--- src/rtl/cpu_pkg.sv ---
// Shared CPU types: control bundle, decoded instruction bundle and RV32 field encodings.
package cpu_pkg;

  localparam int XLEN = 32;

  localparam logic [6:0] OPCODE_OP     = 7'b0110011;
  localparam logic [6:0] OPCODE_OP_IMM = 7'b0010011;

  localparam logic [2:0] FUNCT3_ADD_SUB = 3'b000;
  localparam logic [2:0] FUNCT3_AND     = 3'b111;
  localparam logic [2:0] FUNCT3_OR      = 3'b110;
  localparam logic [2:0] FUNCT3_XOR     = 3'b100;

  localparam logic [6:0] FUNCT7_BASE = 7'b0000000;
  localparam logic [6:0] FUNCT7_SUB  = 7'b0100000;

  typedef enum logic [2:0] {
    ALU_NOP = 3'd0,
    ALU_ADD = 3'd1,
    ALU_SUB = 3'd2,
    ALU_AND = 3'd3,
    ALU_OR  = 3'd4,
    ALU_XOR = 3'd5
  } alu_op_t;

  typedef enum logic {
    SRC_A_RS1 = 1'b0,
    SRC_A_PC  = 1'b1
  } src_a_sel_t;

  typedef enum logic {
    SRC_B_RS2 = 1'b0,
    SRC_B_IMM = 1'b1
  } src_b_sel_t;

  typedef struct packed {
    alu_op_t    alu_op;
    src_a_sel_t src_a_sel;
    src_b_sel_t src_b_sel;
    logic       reg_write;
  } control_signals_t;

  typedef struct packed {
    logic [XLEN-1:0]  pc;
    control_signals_t ctrl;
    logic [4:0]       rs1;
    logic [4:0]       rs2;
    logic [4:0]       rd;
    logic [XLEN-1:0]  imm;
    logic             illegal;
  } decoded_bundle_t;

  localparam control_signals_t CTRL_RESET = '{
    alu_op:    ALU_NOP,
    src_a_sel: SRC_A_RS1,
    src_b_sel: SRC_B_RS2,
    reg_write: 1'b0
  };

  localparam decoded_bundle_t BUNDLE_RESET = '{
    pc:      '0,
    ctrl:    CTRL_RESET,
    rs1:     '0,
    rs2:     '0,
    rd:      '0,
    imm:     '0,
    illegal: 1'b0
  };

endpackage

--- src/rtl/decode_logic.sv ---
// Combinational RV32 ALU-subset decoder: instruction word to control, register indices,
// immediate and illegal flag.
module decode_logic
  import cpu_pkg::*;
(
  input  logic [31:0]            instr,
  output control_signals_t       ctrl,
  output logic [4:0]             rs1,
  output logic [4:0]             rs2,
  output logic [4:0]             rd,
  output logic [cpu_pkg::XLEN-1:0] imm,
  output logic                   illegal
);

  logic [6:0] opcode;
  logic [2:0] funct3;
  logic [6:0] funct7;
  logic       legal;
  logic       is_imm;
  alu_op_t    alu_op;
  src_b_sel_t src_b_sel;

  assign opcode = instr[6:0];
  assign funct3 = instr[14:12];
  assign funct7 = instr[31:25];

  always_comb begin
    legal     = 1'b0;
    is_imm    = 1'b0;
    alu_op    = ALU_NOP;
    src_b_sel = SRC_B_RS2;
    case (opcode)
      OPCODE_OP: begin
        case ({funct7, funct3})
          {FUNCT7_BASE, FUNCT3_ADD_SUB}: begin legal = 1'b1; alu_op = ALU_ADD; end
          {FUNCT7_SUB,  FUNCT3_ADD_SUB}: begin legal = 1'b1; alu_op = ALU_SUB; end
          {FUNCT7_BASE, FUNCT3_AND}:     begin legal = 1'b1; alu_op = ALU_AND; end
          {FUNCT7_BASE, FUNCT3_OR}:      begin legal = 1'b1; alu_op = ALU_OR;  end
          {FUNCT7_BASE, FUNCT3_XOR}:     begin legal = 1'b1; alu_op = ALU_XOR; end
          default: ;
        endcase
      end
      OPCODE_OP_IMM: begin
        is_imm    = 1'b1;
        src_b_sel = SRC_B_IMM;
        case (funct3)
          FUNCT3_ADD_SUB: begin legal = 1'b1; alu_op = ALU_ADD; end
          FUNCT3_AND:     begin legal = 1'b1; alu_op = ALU_AND; end
          FUNCT3_OR:      begin legal = 1'b1; alu_op = ALU_OR;  end
          FUNCT3_XOR:     begin legal = 1'b1; alu_op = ALU_XOR; end
          default: ;
        endcase
      end
      default: ;
    endcase
  end

  assign rs1 = instr[19:15];
  assign rd  = instr[11:7];
  assign rs2 = is_imm ? 5'd0 : instr[24:20];
  assign imm = (is_imm && legal) ? {{(cpu_pkg::XLEN-12){instr[31]}}, instr[31:20]} : '0;

  // x0 writes are dropped here so later stages never see a write enable for rd=0.
  assign ctrl = '{
    alu_op:    alu_op,
    src_a_sel: SRC_A_RS1,
    src_b_sel: src_b_sel,
    reg_write: legal && (rd != 5'd0)
  };
  assign illegal = !legal;

endmodule

--- src/rtl/decode_stage.sv ---
// Registered decode stage with a one-entry skid buffer so in_ready depends only on flops.
module decode_stage #(
  parameter int XLEN = cpu_pkg::XLEN
) (
  input  logic                      clk,
  input  logic                      rst,
  input  logic                      in_valid,
  output logic                      in_ready,
  input  logic [31:0]               in_instr,
  input  logic [XLEN-1:0]           in_pc,
  input  logic                      flush,
  output logic                      out_valid,
  input  logic                      out_ready,
  output logic [XLEN-1:0]           out_pc,
  output cpu_pkg::control_signals_t out_ctrl,
  output logic [4:0]                out_rs1,
  output logic [4:0]                out_rs2,
  output logic [4:0]                out_rd,
  output logic [XLEN-1:0]           out_imm,
  output logic                      out_illegal
);

  import cpu_pkg::*;

  control_signals_t dec_ctrl;
  logic [4:0]       dec_rs1;
  logic [4:0]       dec_rs2;
  logic [4:0]       dec_rd;
  logic [XLEN-1:0]  dec_imm;
  logic             dec_illegal;
  decoded_bundle_t  dec;

  decoded_bundle_t  out_q, out_d;
  decoded_bundle_t  skid_q, skid_d;
  logic             out_valid_q, out_valid_d;
  logic             skid_valid_q, skid_valid_d;
  logic             in_xfer;
  logic             out_free;

  decode_logic u_decode_logic (
    .instr   (in_instr),
    .ctrl    (dec_ctrl),
    .rs1     (dec_rs1),
    .rs2     (dec_rs2),
    .rd      (dec_rd),
    .imm     (dec_imm),
    .illegal (dec_illegal)
  );

  assign dec = '{
    pc:      in_pc,
    ctrl:    dec_ctrl,
    rs1:     dec_rs1,
    rs2:     dec_rs2,
    rd:      dec_rd,
    imm:     dec_imm,
    illegal: dec_illegal
  };

  assign in_ready = !skid_valid_q;
  assign in_xfer  = in_valid && in_ready;
  assign out_free = !out_valid_q || out_ready;

  // in_ready is low whenever skid holds data, so a skid drain never coincides with an input xfer.
  always_comb begin
    out_d        = out_q;
    skid_d       = skid_q;
    out_valid_d  = out_valid_q;
    skid_valid_d = skid_valid_q;
    if (out_free) begin
      if (skid_valid_q) begin
        out_d        = skid_q;
        out_valid_d  = 1'b1;
        skid_valid_d = 1'b0;
      end else begin
        out_valid_d = in_xfer;
        if (in_xfer) out_d = dec;
      end
    end else if (in_xfer) begin
      skid_d       = dec;
      skid_valid_d = 1'b1;
    end
    if (flush) begin
      out_valid_d  = 1'b0;
      skid_valid_d = 1'b0;
    end
  end

  always_ff @(posedge clk) begin
    if (rst) begin
      out_q        <= BUNDLE_RESET;
      skid_q       <= BUNDLE_RESET;
      out_valid_q  <= 1'b0;
      skid_valid_q <= 1'b0;
    end else begin
      out_q        <= out_d;
      skid_q       <= skid_d;
      out_valid_q  <= out_valid_d;
      skid_valid_q <= skid_valid_d;
    end
  end

  assign out_valid   = out_valid_q;
  assign out_pc      = out_q.pc;
  assign out_ctrl    = out_q.ctrl;
  assign out_rs1     = out_q.rs1;
  assign out_rs2     = out_q.rs2;
  assign out_rd      = out_q.rd;
  assign out_imm     = out_q.imm;
  assign out_illegal = out_q.illegal;

endmodule

--- config.mk ---
export PLATFORM = asap7
export DESIGN_NAME = decode_stage
export DESIGN_NICKNAME = d
export VERILOG_FILES = /design/src/rtl/cpu_pkg.sv /design/src/rtl/decode_logic.sv /design/src/rtl/decode_stage.sv
export SDC_FILE = /design/constraint.sdc
export NUM_CORES = 1
export LEC_CHECK = 0
export BUFFER_PORTS_ARGS = -buffer_cell BUFx4_ASAP7_75t_R
export CAP_MARGIN = 30
export CORE_ASPECT_RATIO = 1.1
export CORE_MARGIN = 1
export CORE_UTILIZATION = 43
export CORNER = WC
export CTS_CLUSTER_SIZE = 8
export DETAILED_ROUTE_END_ITERATION = 12
export PLACE_DENSITY = 0.66
export REMOVE_ABC_BUFFERS = 1
export SLEW_MARGIN = 20
export SYNTH_ARGS = -nofsm -noshare
export SYNTH_HDL_FRONTEND = slang
export SYNTH_SLANG_ARGS = --single-unit
export TNS_END_PERCENT = 1
--- constraint.sdc ---
# times in ps, capacitances in fF
create_clock -name clk -period 695 [get_ports clk]
set_input_delay 69.5 -clock clk [delete_from_list [all_inputs] [get_ports clk]]
set_output_delay 69.5 -clock clk [all_outputs]
set_load 2 [all_outputs]
==> results of run 1 <==
-- metal layers --
metal / track usage (%) / part of all wire (%)
M7: 0 / 0
M6: 0 / 0
M3: 15.0 / 45
M4: 3.90 / 11
M5: 2.19 / 2.9
M2: 19.4 / 41
-- logic make-up after synthesis --
group	Yosys count	synth area share, %
flip-flops	132	39.9
AO/OA/AOI/OAI	241	30.6
buffers and inverters	259	17.3
AND/OR/NAND/NOR	132	12.1
other	1	0.0454
-- worst paths after layout --
check | endpoint | slack, ps | cells after the start
setup / recovery | out_rd[2] | 160 | 7
hold / removal | skid_q[69] | 9 | 2
setup reg to reg | out_rd[2] | 160 | 7
hold reg to reg | out_pc[8] | 85 | 1
-- sequential cells by signal, summed over array words and instances, names as in the netlist --
name	count
skid_valid_q	1
out_rs1	5
out_pc	32
out_imm	12
out_rd	5
out_valid	1
out_rs2	5
out_ctrl	5
skid_q	65
out_illegal	1
-- worst register-to-register path: cells and delay by family, from the launching register on --
family | cells | stage delay [ps]
AO/OA/AOI/OAI | 2 | 80
buffers and inverters | 4 | 296
flip-flops | 1 | 93
AND/OR/NAND/NOR | 1 | 34
-- cell usage in the layout, fill, tap and decap left out, types with 2 or more instances in the layout --
cell | netlist | final
BUFx16f | 0 | 2
INVx1 | 103 | 102
BUFx2 | 143 | 5
BUFx5 | 0 | 2
INVx3 | 0 | 3
AO21x1 | 27 | 26
INVx5 | 0 | 3
BUFx24 | 0 | 5
OR5x1 | 2 | 2
OA211x2 | 122 | 122
NOR2x1 | 9 | 9
BUFx4 | 0 | 156
AOI21x1 | 4 | 4
BUFx3 | 2 | 4
OA21x2 | 29 | 29
NAND2x1 | 89 | 89
BUFx12f | 0 | 2
OR3x1 | 5 | 5
AND2x2 | 4 | 4
OAI21x1 | 14 | 14
BUFx10 | 0 | 19
OR4x1 | 4 | 4
AOI211x1 | 43 | 43
DFFHQNx1 | 132 | 131
AND3x1 | 11 | 11
OR2x2 | 6 | 6
-- power by group through the flow --
stage | registers (W) | clock network (W) | logic (W)
2_1_floorplan | 0.000198 | 0 | 0.0000369
3_3_place_gp | 0.000199 | 0 | 0.0000654
3_5_place_dp | 0.000199 | 0 | 0.0000666
4_1_cts | 0.000193 | 0.000234 | 0.0000670
5_1_grt | 0.000193 | 0.000241 | 0.0000702
6_report | 0.000193 | 0.000233 | 0.0000667
-- per-stage QoR --
step	setup WS (ps)	hold WS, ps
6_report	160	8.70
5_1_grt	156	0.405
4_1_cts	182	5.31
3_5_place_dp	192	85.2
3_3_place_gp	200	85.2
2_1_floorplan	-832	60.8
-- layout make-up --
cell class	count	area share, %
multi-input cells	373	36.5
flip-flops and latches	132	34.1
repair buffers	172	16.1
clock buffers	25	5.46
inverters	103	4.02
well taps	114	2.94
clock inverters	7	0.813
tie cells	1	0.0387
==> impl_results.md, run 1 <==
- WP data required: slightly below 800 ps
- RSZ-0062 raised after global routing: false
- Fin cells: 927
- Outcome: finished clean
- Power Density: 4360 nW/um^2
- Hold Path Class: input port to register
- Layout cell share with drive strength beyond 1: a little under half
- Clk buf depth: 2
- DRT M2 WL: 811 um
- Total gr overflow: 0
- Total Power: 0.000492 W
- Core Footprint: 219 um^2
- Fin crit period: roughly 530 ps
- Critical Path End Type: register
- Clock power frac: 47.3%
- Post-CTS sizing: 0
- Sequential power share: slightly below 40%
- Final-report setup violation count: 0
- Worst-Margin Slew: roughly 200 ps
- Comb pwr share: 13.6%
- Setup_tns: 0 ps
- Post-CTS Setup Repair Bufs: 0
- Antenna cell count: 0
- Max-slew violation count: 0
- Crit share post-route: 76.9%
- Iteration-0 DRC Markers: between 100 and 150
- Largest net degree at the start of global routing: 84
- M4 WL: 208 um
- Vias in the first global route: 6332
- Critical path type: register to register
- Root buf cell: BUFx4
- Slew HR: between 30% and 40%
- Routed WL per cell: 2.13 um
- Async S/R FF share, synth: 0%
- Vias: 6549
- Sink Count: 132
- Die height: 17.7 um
- Die ar.: about 290 um^2
- Seq. cell area: 38.5 um^2
- Leading area contributor after synthesis: DFFHQNx1
- Ranking of synthesized cells by area: DFFHQNx1 40%, OA211x2 15%, BUFx2 11%
- Netlist Area Pre-Place: 96.4 um^2
- Crit start category: register
- Seq/Total Area, Yosys: approximately two fifths
- RR Startpoint: skid_valid_q
- Synth warnings: 1
- Post-route ant nets: 0
- Worst Path Max Fanout: between 40 and 50
- Area of the multi-input gates: 41.2 um^2
- Final design utilization: 51.7%
- Worst path buffer plus inverter count: 4
- Mapped Avg Cell Area: 0.126 um^2
- CTS tree: built
- TritonCTS Buffers: 17
- Fill count: 1071
- Vias per cell: 7.06
- Num ports: 157
- Final instance area: between 100 and 150 um^2
- GRT Resource Usage Total: ~8.2%
- TritonRoute pass-1 iters: 3
- Number of remaining DRC errors: 0
- Syn Inst Count: 765
- Dpl cell area: 105 um^2
- Wire length on M3: about 900 um
- Rows: 57
- Most numerous cell in the Yosys netlist: BUFx2
- CP max stage cell: DFFHQNx3
- Critical Path Source: skid_valid_q
- Worst Skew: 7.34 ps
- Synth Register Bits: 132
- Dpl hpwl: 1320 um
- Unique masters post-synth: 24
- WP data arrival: around 630 ps
- Synth top cells by count: 143 x BUFx2, 132 x DFFHQNx1, 122 x OA211x2, 103 x INVx1, 89 x NAND2x1
- Pint: 0.000378 W
- Initial Utilization: 44.1%
- CP peak stage delay: 93 ps
- Hold_sp: in_pc[15]
- Clk pin slew, worst setup/hold paths: about 24 ps
- Sw Share: 22.9%
- Max-Cap Viols: 0
- DP Cell Count: a little under 900
- Worst-path cell chain: BUFx2, BUFx5, BUFx16f, BUFx16f, NAND2x1, OA211x2, AOI211x1
- CP delay by family, top: buffers and inverters
- Area growth from synthesis to layout: 17.1%
- Sw Pwr: 0.000113 W
- Clock latency on the worst-skew pair: 122 ps
- Hold Vio Cnt, Final: 0
- Net count, final: 869
- Static Leakage: 1510 nW
- RD Place Congestion: ~0.54
- Most common flop cell mapped by yosys: DFFHQNx1
- Synth top area share: 39.9%
- Hold Buf Count CTS: 1
- Max frequency: ~1900 MHz
- First-pass GRT wire length: 3120 um
- Die width: between 15 and 20 um
- Port Buffer Count: 155
- Most used cell, CP: BUFx16f
- Worst vdd ir: 1.63 mV
- Final WL: 1970 um
- H-tree depth: 4
Power figures use the tool's default switching activity.
==> run 2, diff against run 1 <==
--- a/config.mk
+++ b/config.mk
@@ -5,6 +5,7 @@
 export SDC_FILE = /design/constraint.sdc
 export NUM_CORES = 1
 export LEC_CHECK = 0
+export ABC_AREA = 1
 export BUFFER_PORTS_ARGS = -buffer_cell BUFx4_ASAP7_75t_R
 export CAP_MARGIN = 30
 export CORE_ASPECT_RATIO = 1.1
==> constraint.sdc (replaced) <==
# times in ps, capacitances in fF
create_clock -name clk -period 530 [get_ports clk]
set_input_delay 53 -clock clk [delete_from_list [all_inputs] [get_ports clk]]
set_output_delay 53 -clock clk [all_outputs]
set_load 2 [all_outputs]
==> run 2 against run 1 <==
Effect of this change: register-to-register slack lost 110 ps; global-route usage shrank 0.31 points; sequential share of layout area shrank 1.9 points; sequential power grew 30%; combinational power grew 47%; synthesized cell count grew 4.2%; flip-flop and latch count is the same; die area grew 1.3%; clock power grew 14%; design area grew 5.8%; cell count grew 14%; synthesized area grew 1.5%.
==> impl_results.md, run 2 <==
- Most common flop cell mapped by yosys: DFFHQNx1
- Worst vdd ir: 1.97 mV (+21%)
- Total gr overflow: 0 (unchanged)
- Reg2Reg Depth: 5 (-2)
- Slew HR: 21.4% (-15 points)
- Antenna cell count: 0 (unchanged)
- Commonest non-fill, non-tap cells in the layout: 156 x BUFx4, 131 x DFFHQNx1, 127 x OA21x2, 87 x INVx1, 75 x AO21x1
- Initial Utilization: 43.7% (-0.46 points)
- Sw Pwr: 0.000142 W (+26%)
- Commonest non-fill, non-tap cell in the layout: BUFx4
- Largest net degree at the start of global routing: 89 (+6.0%)
- Hold_sp: in_instr[12]
- Clk buf depth: 2 (unchanged)
- Net count, final: 994 (+14%)
- Number of remaining DRC errors: 0 (unchanged)
- Sequential power share: 40.8% (+1.6 points)
- Fin cells: 1054 (+14%)
- CP peak stage delay: 121 ps (+28 ps)
- R2R Path End: out_pc[27]
- Syn Inst Count: 797 (+4.2%)
- Static Leakage: 1630 nW (+7.8%)
- Worst-path cell chain: BUFx6f, BUFx4
- Routed WL per cell: 1.77 um (-17%)
- Netlist Area Pre-Place: 97.8 um^2 (+1.5%)
- Async S/R FF share, synth: 0% (unchanged)
- Unique masters post-synth: 31 (+29%)
- Post-CTS sizing: 0 (unchanged)
- Port Buffer Count: 155 (unchanged)
- Crit share post-route: 96.3%
- TritonCTS Buffers: 17 (unchanged)
- Ranking of synthesized cells by area: DFFHQNx1 39%, OA21x2 13%, BUFx2 7.8%
- Most numerous cell in the Yosys netlist: DFFHQNx1
- Fin crit period: approximately 510 ps
- Final worst setup slack: 19.4 ps (-141 ps)
- Area growth from synthesis to layout: 22.1%
- Vias per cell: 6.38 (-9.8%)
- Area of the multi-input gates: 45.5 um^2 (+10%)
- Die height: 17.8 um (+0.64%)
- Max-slew violation count: 0 (unchanged)
- RR Startpoint: skid_valid_q
- Worst-Margin Slew: 252 ps (+47.1 ps)
- Seq. cell area: 38.5 um^2 (unchanged)
- FF-to-FF setup slack: 52 ps (-109 ps)
- GRT Resource Usage Total: 7.92% (-0.31 points)
- Mapped Avg Cell Area: 0.123 um^2 (-2.6%)
- Fill count: 1131 (+5.6%)
- Clock latency on the worst-skew pair: 122 ps (about the same)
- Pint: 0.000472 W (+25%)
- Hold Path Class: input port to register
- Clock power frac: 43.3% (-4.0 points)
- TritonRoute pass-1 iters: 4 (+1)
- Die width: 16.4 um (+0.63%)
- Max frequency: between 1500 and 2000 MHz
- CTS tree: built
- Hold Vio Cnt, Final: 0 (unchanged)
- Critical Path End Type: output pin
- Worst Skew: 8.12 ps (+0.785 ps)
- Post-CTS Setup Repair Bufs: 0 (unchanged)
- RD Place Congestion: 0.531 (-1.1%)
- Worst path buffer plus inverter count: 2 (-2)
- Synth Register Bits: 132 (unchanged)
- Comb pwr share: 15.9% (+2.3 points)
- Hold Crit Depth: 4 (+2)
- First-pass GRT wire length: 3040 um (-2.8%)
- Final WL: 1860 um (-5.5%)
- Vias in the first global route: 6462 (+2.1%)
- Outcome: finished clean
- Iteration-0 DRC Markers: 100 (-32%)
- Max-Cap Viols: 0 (unchanged)
- Core Footprint: 224 um^2 (+2.5%)
- Worst Path Max Fanout: 88 (+110%)
- Num ports: 157 (unchanged)
- Largest reg by FF count: skid_q
- Rows: 58 (+1.8%)
- Synth top cells by count: 132 x DFFHQNx1, 127 x OA21x2, 105 x BUFx2, 88 x INVx1, 75 x AO21x1
- Die ar.: 292 um^2 (+1.3%)
- WP data arrival: 458 ps (-168 ps)
- Clk pin slew, worst setup/hold paths: 24 ps (about the same)
- Seq/Total Area, Yosys: 39.3% (-0.57 points)
- Crit start category: register
- Final design utilization: 53.3% (+1.7 points)
- Synth top area share: 39.3% (-0.57 points)
- RSZ-0062 raised after global routing: false
- WP data required: 477 ps (-309 ps)
- Leading area contributor after synthesis: DFFHQNx1
- H-tree depth: 4 (unchanged)
- Sw Share: 23.1% (+0.21 points)
- Vias: 6720 (+2.6%)
- DP Cell Count: 959 (+7.9%)
- Power Density: 5150 nW/um^2 (+18%)
- Final-report setup violation count: 0 (unchanged)
- CP delay by family, top: buffers and inverters
- Root buf cell: BUFx4
- Worst slack at placement: 61.3 ps (-130 ps)
- Post-route ant nets: 0 (unchanged)
- Dpl hpwl: 1230 um (-6.6%)
- Sink Count: 132 (unchanged)
- Max reg flops: 65 (unchanged)
- Critical path type: register to output pin
- WHS Endpoint: skid_q[53]
- Layout cell share with drive strength beyond 1: 48.4% (+2.9 points)
- Synth warnings: 1 (unchanged)
- CP max stage cell: DFFHQNx3
-- run 2: cell count changes in the layout (fill, tap and decap cells not counted), sizes merged, moves of 28 or more --
cell    delta
AOI21     +28
NOR2      +62
AOI211    -42
BUF       +58
AO21      +48
OA211     -79
OA21      +98
-- run 2: cells by family after synthesis --
logic type / Yosys count / synth area share (%)
compound gates: 297 / 31.5
buf+inv: 214 / 14.1
flops: 132 / 39.3
other cells: 1 / 0.0447
simple gates: 153 / 15.1
-- run 2: worst max-delay path by stage --
stage / start / to / cells past startpoint
after detailed placement: skid_valid_q / out_pc[19] / 5
after floorplan: skid_valid_q / out_rs2[0] / 6
after CTS: skid_valid_q / in_ready / 2
after global routing: skid_valid_q / in_ready / 2
after global placement: skid_valid_q / out_pc[3] / 5
final: skid_valid_q / in_ready / 2
-- run 2: cell type report --
type,count,area share [%]
Multi-Input combinational cell,450,38.1
Timing Repair Buffer,230,18.3
Clock buffer,25,4.44
Sequential cell,132,32.2
Inverter,93,3.57
Clock inverter,7,0.525
Tap cell,116,2.83
Tie cell,1,0.0366
-- run 2: layer usage --
layer	wire, um	GRT usage, %	vias to the layer above
M1	-	-	2805
M2	773	18.0	3521
M3	851	15.2	321
M4	190	3.67	73
M5	47	1.96	0
M6	0	0	0
M7	0	0	-
-- run 2: tightest hold or removal path, cell delays in order --
cell	delay, ps
BUFx4	32
NOR3x2	25
AOI22x1	22
AOI21x1	14
-- run 2: repair_timing --
item,in CTS,in global routing
endpoints found under the hold margin,61,4
endpoints found under the setup margin,0,0
hold buffers,59,4
-- run 2: stage by stage --
step	hold slack [ps]	power [W]	cell area, um^2	setup TNS (ps)
after floorplan	44.3	0.000315	88.3	-103184
after global routing	0.152	0.000633	119	0
after CTS	0.215	0.000620	119	0
final	5.12	0.000616	119	0
after detailed placement	80.4	0.000351	109	0
after global placement	80.3	0.000351	109	0
-- run 2: power groups by stage --
| stage | clock [W] | sequential (W) | combinational, W |
|---|---|---|---|
| 2_1_floorplan | 0 | 0.000258 | 0.0000568 |
| 3_3_place_gp | 0 | 0.000258 | 0.0000928 |
| 3_5_place_dp | 0 | 0.000258 | 0.0000927 |
| 4_1_cts | 0.000271 | 0.000251 | 0.0000989 |
| 5_1_grt | 0.000278 | 0.000251 | 0.000104 |
| 6_report | 0.000266 | 0.000251 | 0.0000982 |
==> run 3, diff against run 2 <==
--- a/config.mk
+++ b/config.mk
@@ -14,6 +14,8 @@
 export CORNER = WC
 export CTS_CLUSTER_SIZE = 8
 export DETAILED_ROUTE_END_ITERATION = 12
+export GPL_ROUTABILITY_DRIVEN = 0
+export MAX_ROUTING_LAYER = M5
 export PLACE_DENSITY = 0.66
 export REMOVE_ABC_BUFFERS = 1
 export SLEW_MARGIN = 20
==> constraint.sdc (replaced) <==
# times in ps, capacitances in fF
create_clock -name clk -period 630 [get_ports clk]
set_input_delay 63 -clock clk [delete_from_list [all_inputs] [get_ports clk]]
set_output_delay 63 -clock clk [all_outputs]
set_load 2 [all_outputs]
==> run 3 against run 2 <==
Effect of this change: critical path depth up 5; flip-flop and latch count unchanged; routed wire length up 1.1%; largest power group is now sequential cells; setup slack better by 120 ps; sequential power down 16%; critical endpoint is now out_rs2[4]; design area down 0.95%; die area unchanged; utilization down 0.51 points.
==> impl_results.md, run 3 (synthesis gave the netlist of run 2 again) <==
- WP data required: 743 ps (+266 ps)
- Initial Utilization: 43.7% (unchanged)
- Final-report setup violation count: 0 (unchanged)
- Post-CTS sizing: 0 (unchanged)
- Total Power: 0.000504 W (-18%)
- Dpl hpwl: 1240 um (+1.0%)
- Rows: 58 (unchanged)
- Power Density: 4260 nW/um^2 (-17%)
- Num ports: 157 (unchanged)
- Pint: 0.000387 W (-18%)
- Die height: 17.8 um (unchanged)
- Core Footprint: 224 um^2 (unchanged)
- First-pass GRT wire length: 3000 um (-1.3%)
- Reg2Reg Depth: 7 (+2)
- R2R Path End: out_rs2[4]
- Vias: 6697 (-0.34%)
- RSZ-0062 raised after global routing: false
- Area growth from synthesis to layout: 21.0%
- RR Startpoint: skid_valid_q
- FF-to-FF setup slack: 142 ps (+91 ps)
- Net count, final: 983 (-1.1%)
- Commonest non-fill, non-tap cells in the layout: 156 x BUFx4, 131 x DFFHQNx1, 127 x OA21x2, 87 x INVx1, 75 x AO21x1
- Worst Path Max Fanout: 24 (-73%)
- Total gr overflow: 0 (unchanged)
- Hold Vio Cnt, Final: 0 (unchanged)
- Worst-path cell chain: INVx4, NOR2x1, NOR2x2, BUFx2, OA21x2, OAI21x1, OA211x2
- CP peak stage delay: 120 ps (about the same)
- Max reg flops: 65 (unchanged)
- Static Leakage: 1610 nW (-1.0%)
- Worst slack at placement: 152 ps (+90.3 ps)
- Clk pin slew, worst setup/hold paths: 23 ps (about the same)
- Crit start category: register
- TritonRoute pass-1 iters: 3 (-1)
- TritonCTS Buffers: 17 (unchanged)
- Worst Skew: 7.41 ps (-0.712 ps)
- Port Buffer Count: 155 (unchanged)
- Fin crit period: 488 ps
- Die width: 16.4 um (unchanged)
- Largest reg by FF count: skid_q
- CP max stage cell: DFFHQNx3
- Outcome: finished clean
- Sink Count: 132 (unchanged)
- Max frequency: roughly 2100 MHz
- Post-route ant nets: 0 (unchanged)
- Hold Path Class: input port to register
- Worst vdd ir: 1.61 mV (-18%)
- Worst-Margin Slew: 208 ps (-43.6 ps)
- Clk buf depth: 2 (unchanged)
- Clock latency on the worst-skew pair: 122 ps (about the same)
- Max-Cap Viols: 0 (unchanged)
- Sw Pwr: 0.000115 W (-19%)
- Critical path type: register to register
- GRT Resource Usage Total: 10.2% (+2.3 points)
- Hold_sp: in_instr[7]
- Fin cells: 1041 (-1.2%)
- Layout cell share with drive strength beyond 1: 47.7% (-0.73 points)
- WHS: 7.92 ps (+2.80 ps)
- Clock power frac: 41.8% (-1.5 points)
- Slew HR: 35.0% (+14 points)
- Post-CTS Setup Repair Bufs: 0 (unchanged)
- Critical Path Source: skid_valid_q
- H-tree depth: 4 (unchanged)
- Sw Share: 22.9% (-0.22 points)
- Commonest non-fill, non-tap cell in the layout: BUFx4
- CTS tree: built
- Comb pwr share: 16.2% (+0.3 points)
- Number of remaining DRC errors: 0 (unchanged)
- Antenna cell count: 0 (unchanged)
- Sequential power share: 41.9% (+1.1 points)
- Largest net degree at the start of global routing: 83 (-6.7%)
- Die ar.: 292 um^2 (unchanged)
- Max-slew violation count: 0 (unchanged)
- Final worst setup slack: 142 ps (+123 ps)
- Routed WL per cell: 1.81 um (+2.3%)
- Critical Path End Type: register
- Critical Path Sink: out_rs2[4]
- Iteration-0 DRC Markers: 135 (+35%)
- Vias per cell: 6.43 (+0.90%)
- Crit share post-route: 77.4%
- Final design utilization: 52.8% (-0.51 points)
- DP Cell Count: 957 (-0.21%)
- WP data arrival: 600 ps (+143 ps)
- Final WL: 1880 um (+1.1%)
- Vias in the first global route: 6317 (-2.2%)
- Root buf cell: BUFx4
-- run 3: cell count changes in the layout (fill, tap and decap cells not counted) --
cell and change:
BUFx6f -5, INVx3 +1, BUFx2 -8, BUFx16f +2
BUFx24 -1, INVx5 -3, BUFx10 +1
-- run 3: final cells by class --
| class | instances | area, um^2 |
|---|---|---|
| clock inverter | 5 | 0.394 |
| timing repair buffer | 219 | 21.1 |
| tie | 1 | 0.0437 |
| fill | 1201 | 106 |
| clock buffer | 25 | 5.07 |
| multi-input combinational | 450 | 45.5 |
| sequential | 132 | 38.5 |
| inverter | 93 | 4.27 |
| tap | 116 | 3.38 |
-- run 3: how the worst min path moves through the flow --
| stage | end | slack (ps) | depth (start not counted) |
|---|---|---|---|
| after floorplan | out_ctrl[0] | 54 | 1 |
| after global placement | skid_q[34] | 79 | 1 |
| after detailed placement | skid_q[37] | 80 | 1 |
| after CTS | skid_q[65] | 0.07 | 2 |
| after global routing | out_valid | 2 | 3 |
| final | skid_q[33] | 8 | 4 |
-- run 3: worst max-delay path: cells and delay by family, from the launching register on --
kind	cells	cell delay (ps)
buf+inv	2	149
compound gates	3	129
flops	1	120
simple gates	2	71
-- run 3: per-stage QoR --
stage	cell area, um^2	TNS [ps]
after floorplan	88.3	-89894
after global placement	108	0
after detailed placement	108	0
after CTS	115	0
after global routing	118	0
final	118	0
-- run 3: timing repair --
action / in CTS / in global routing
setup endpoints to repair: 0 / 0
hold buffers: 18 / 34
hold endpoints to repair: 19 / 34
-- run 3: power groups by stage --
stage          Clock [W]  Combinational (W)  Sequential [W]
2_1_floorplan          0          0.0000479        0.000217
3_3_place_gp           0          0.0000778        0.000217
3_5_place_dp           0          0.0000779        0.000217
4_1_cts         0.000214          0.0000797        0.000211
5_1_grt         0.000220          0.0000863        0.000212
6_report        0.000211          0.0000818        0.000211
-- run 3: layer usage --
metal  GRT usage [%]  routed length [um]  up-vias
M1                 -                   -     2781
M2              18.7                 807     3549
M3              14.7                 866      293
M4              3.10                 155       74
M5              2.09                  54        0
M6                 -                   0        0
M7                 -                   0        -
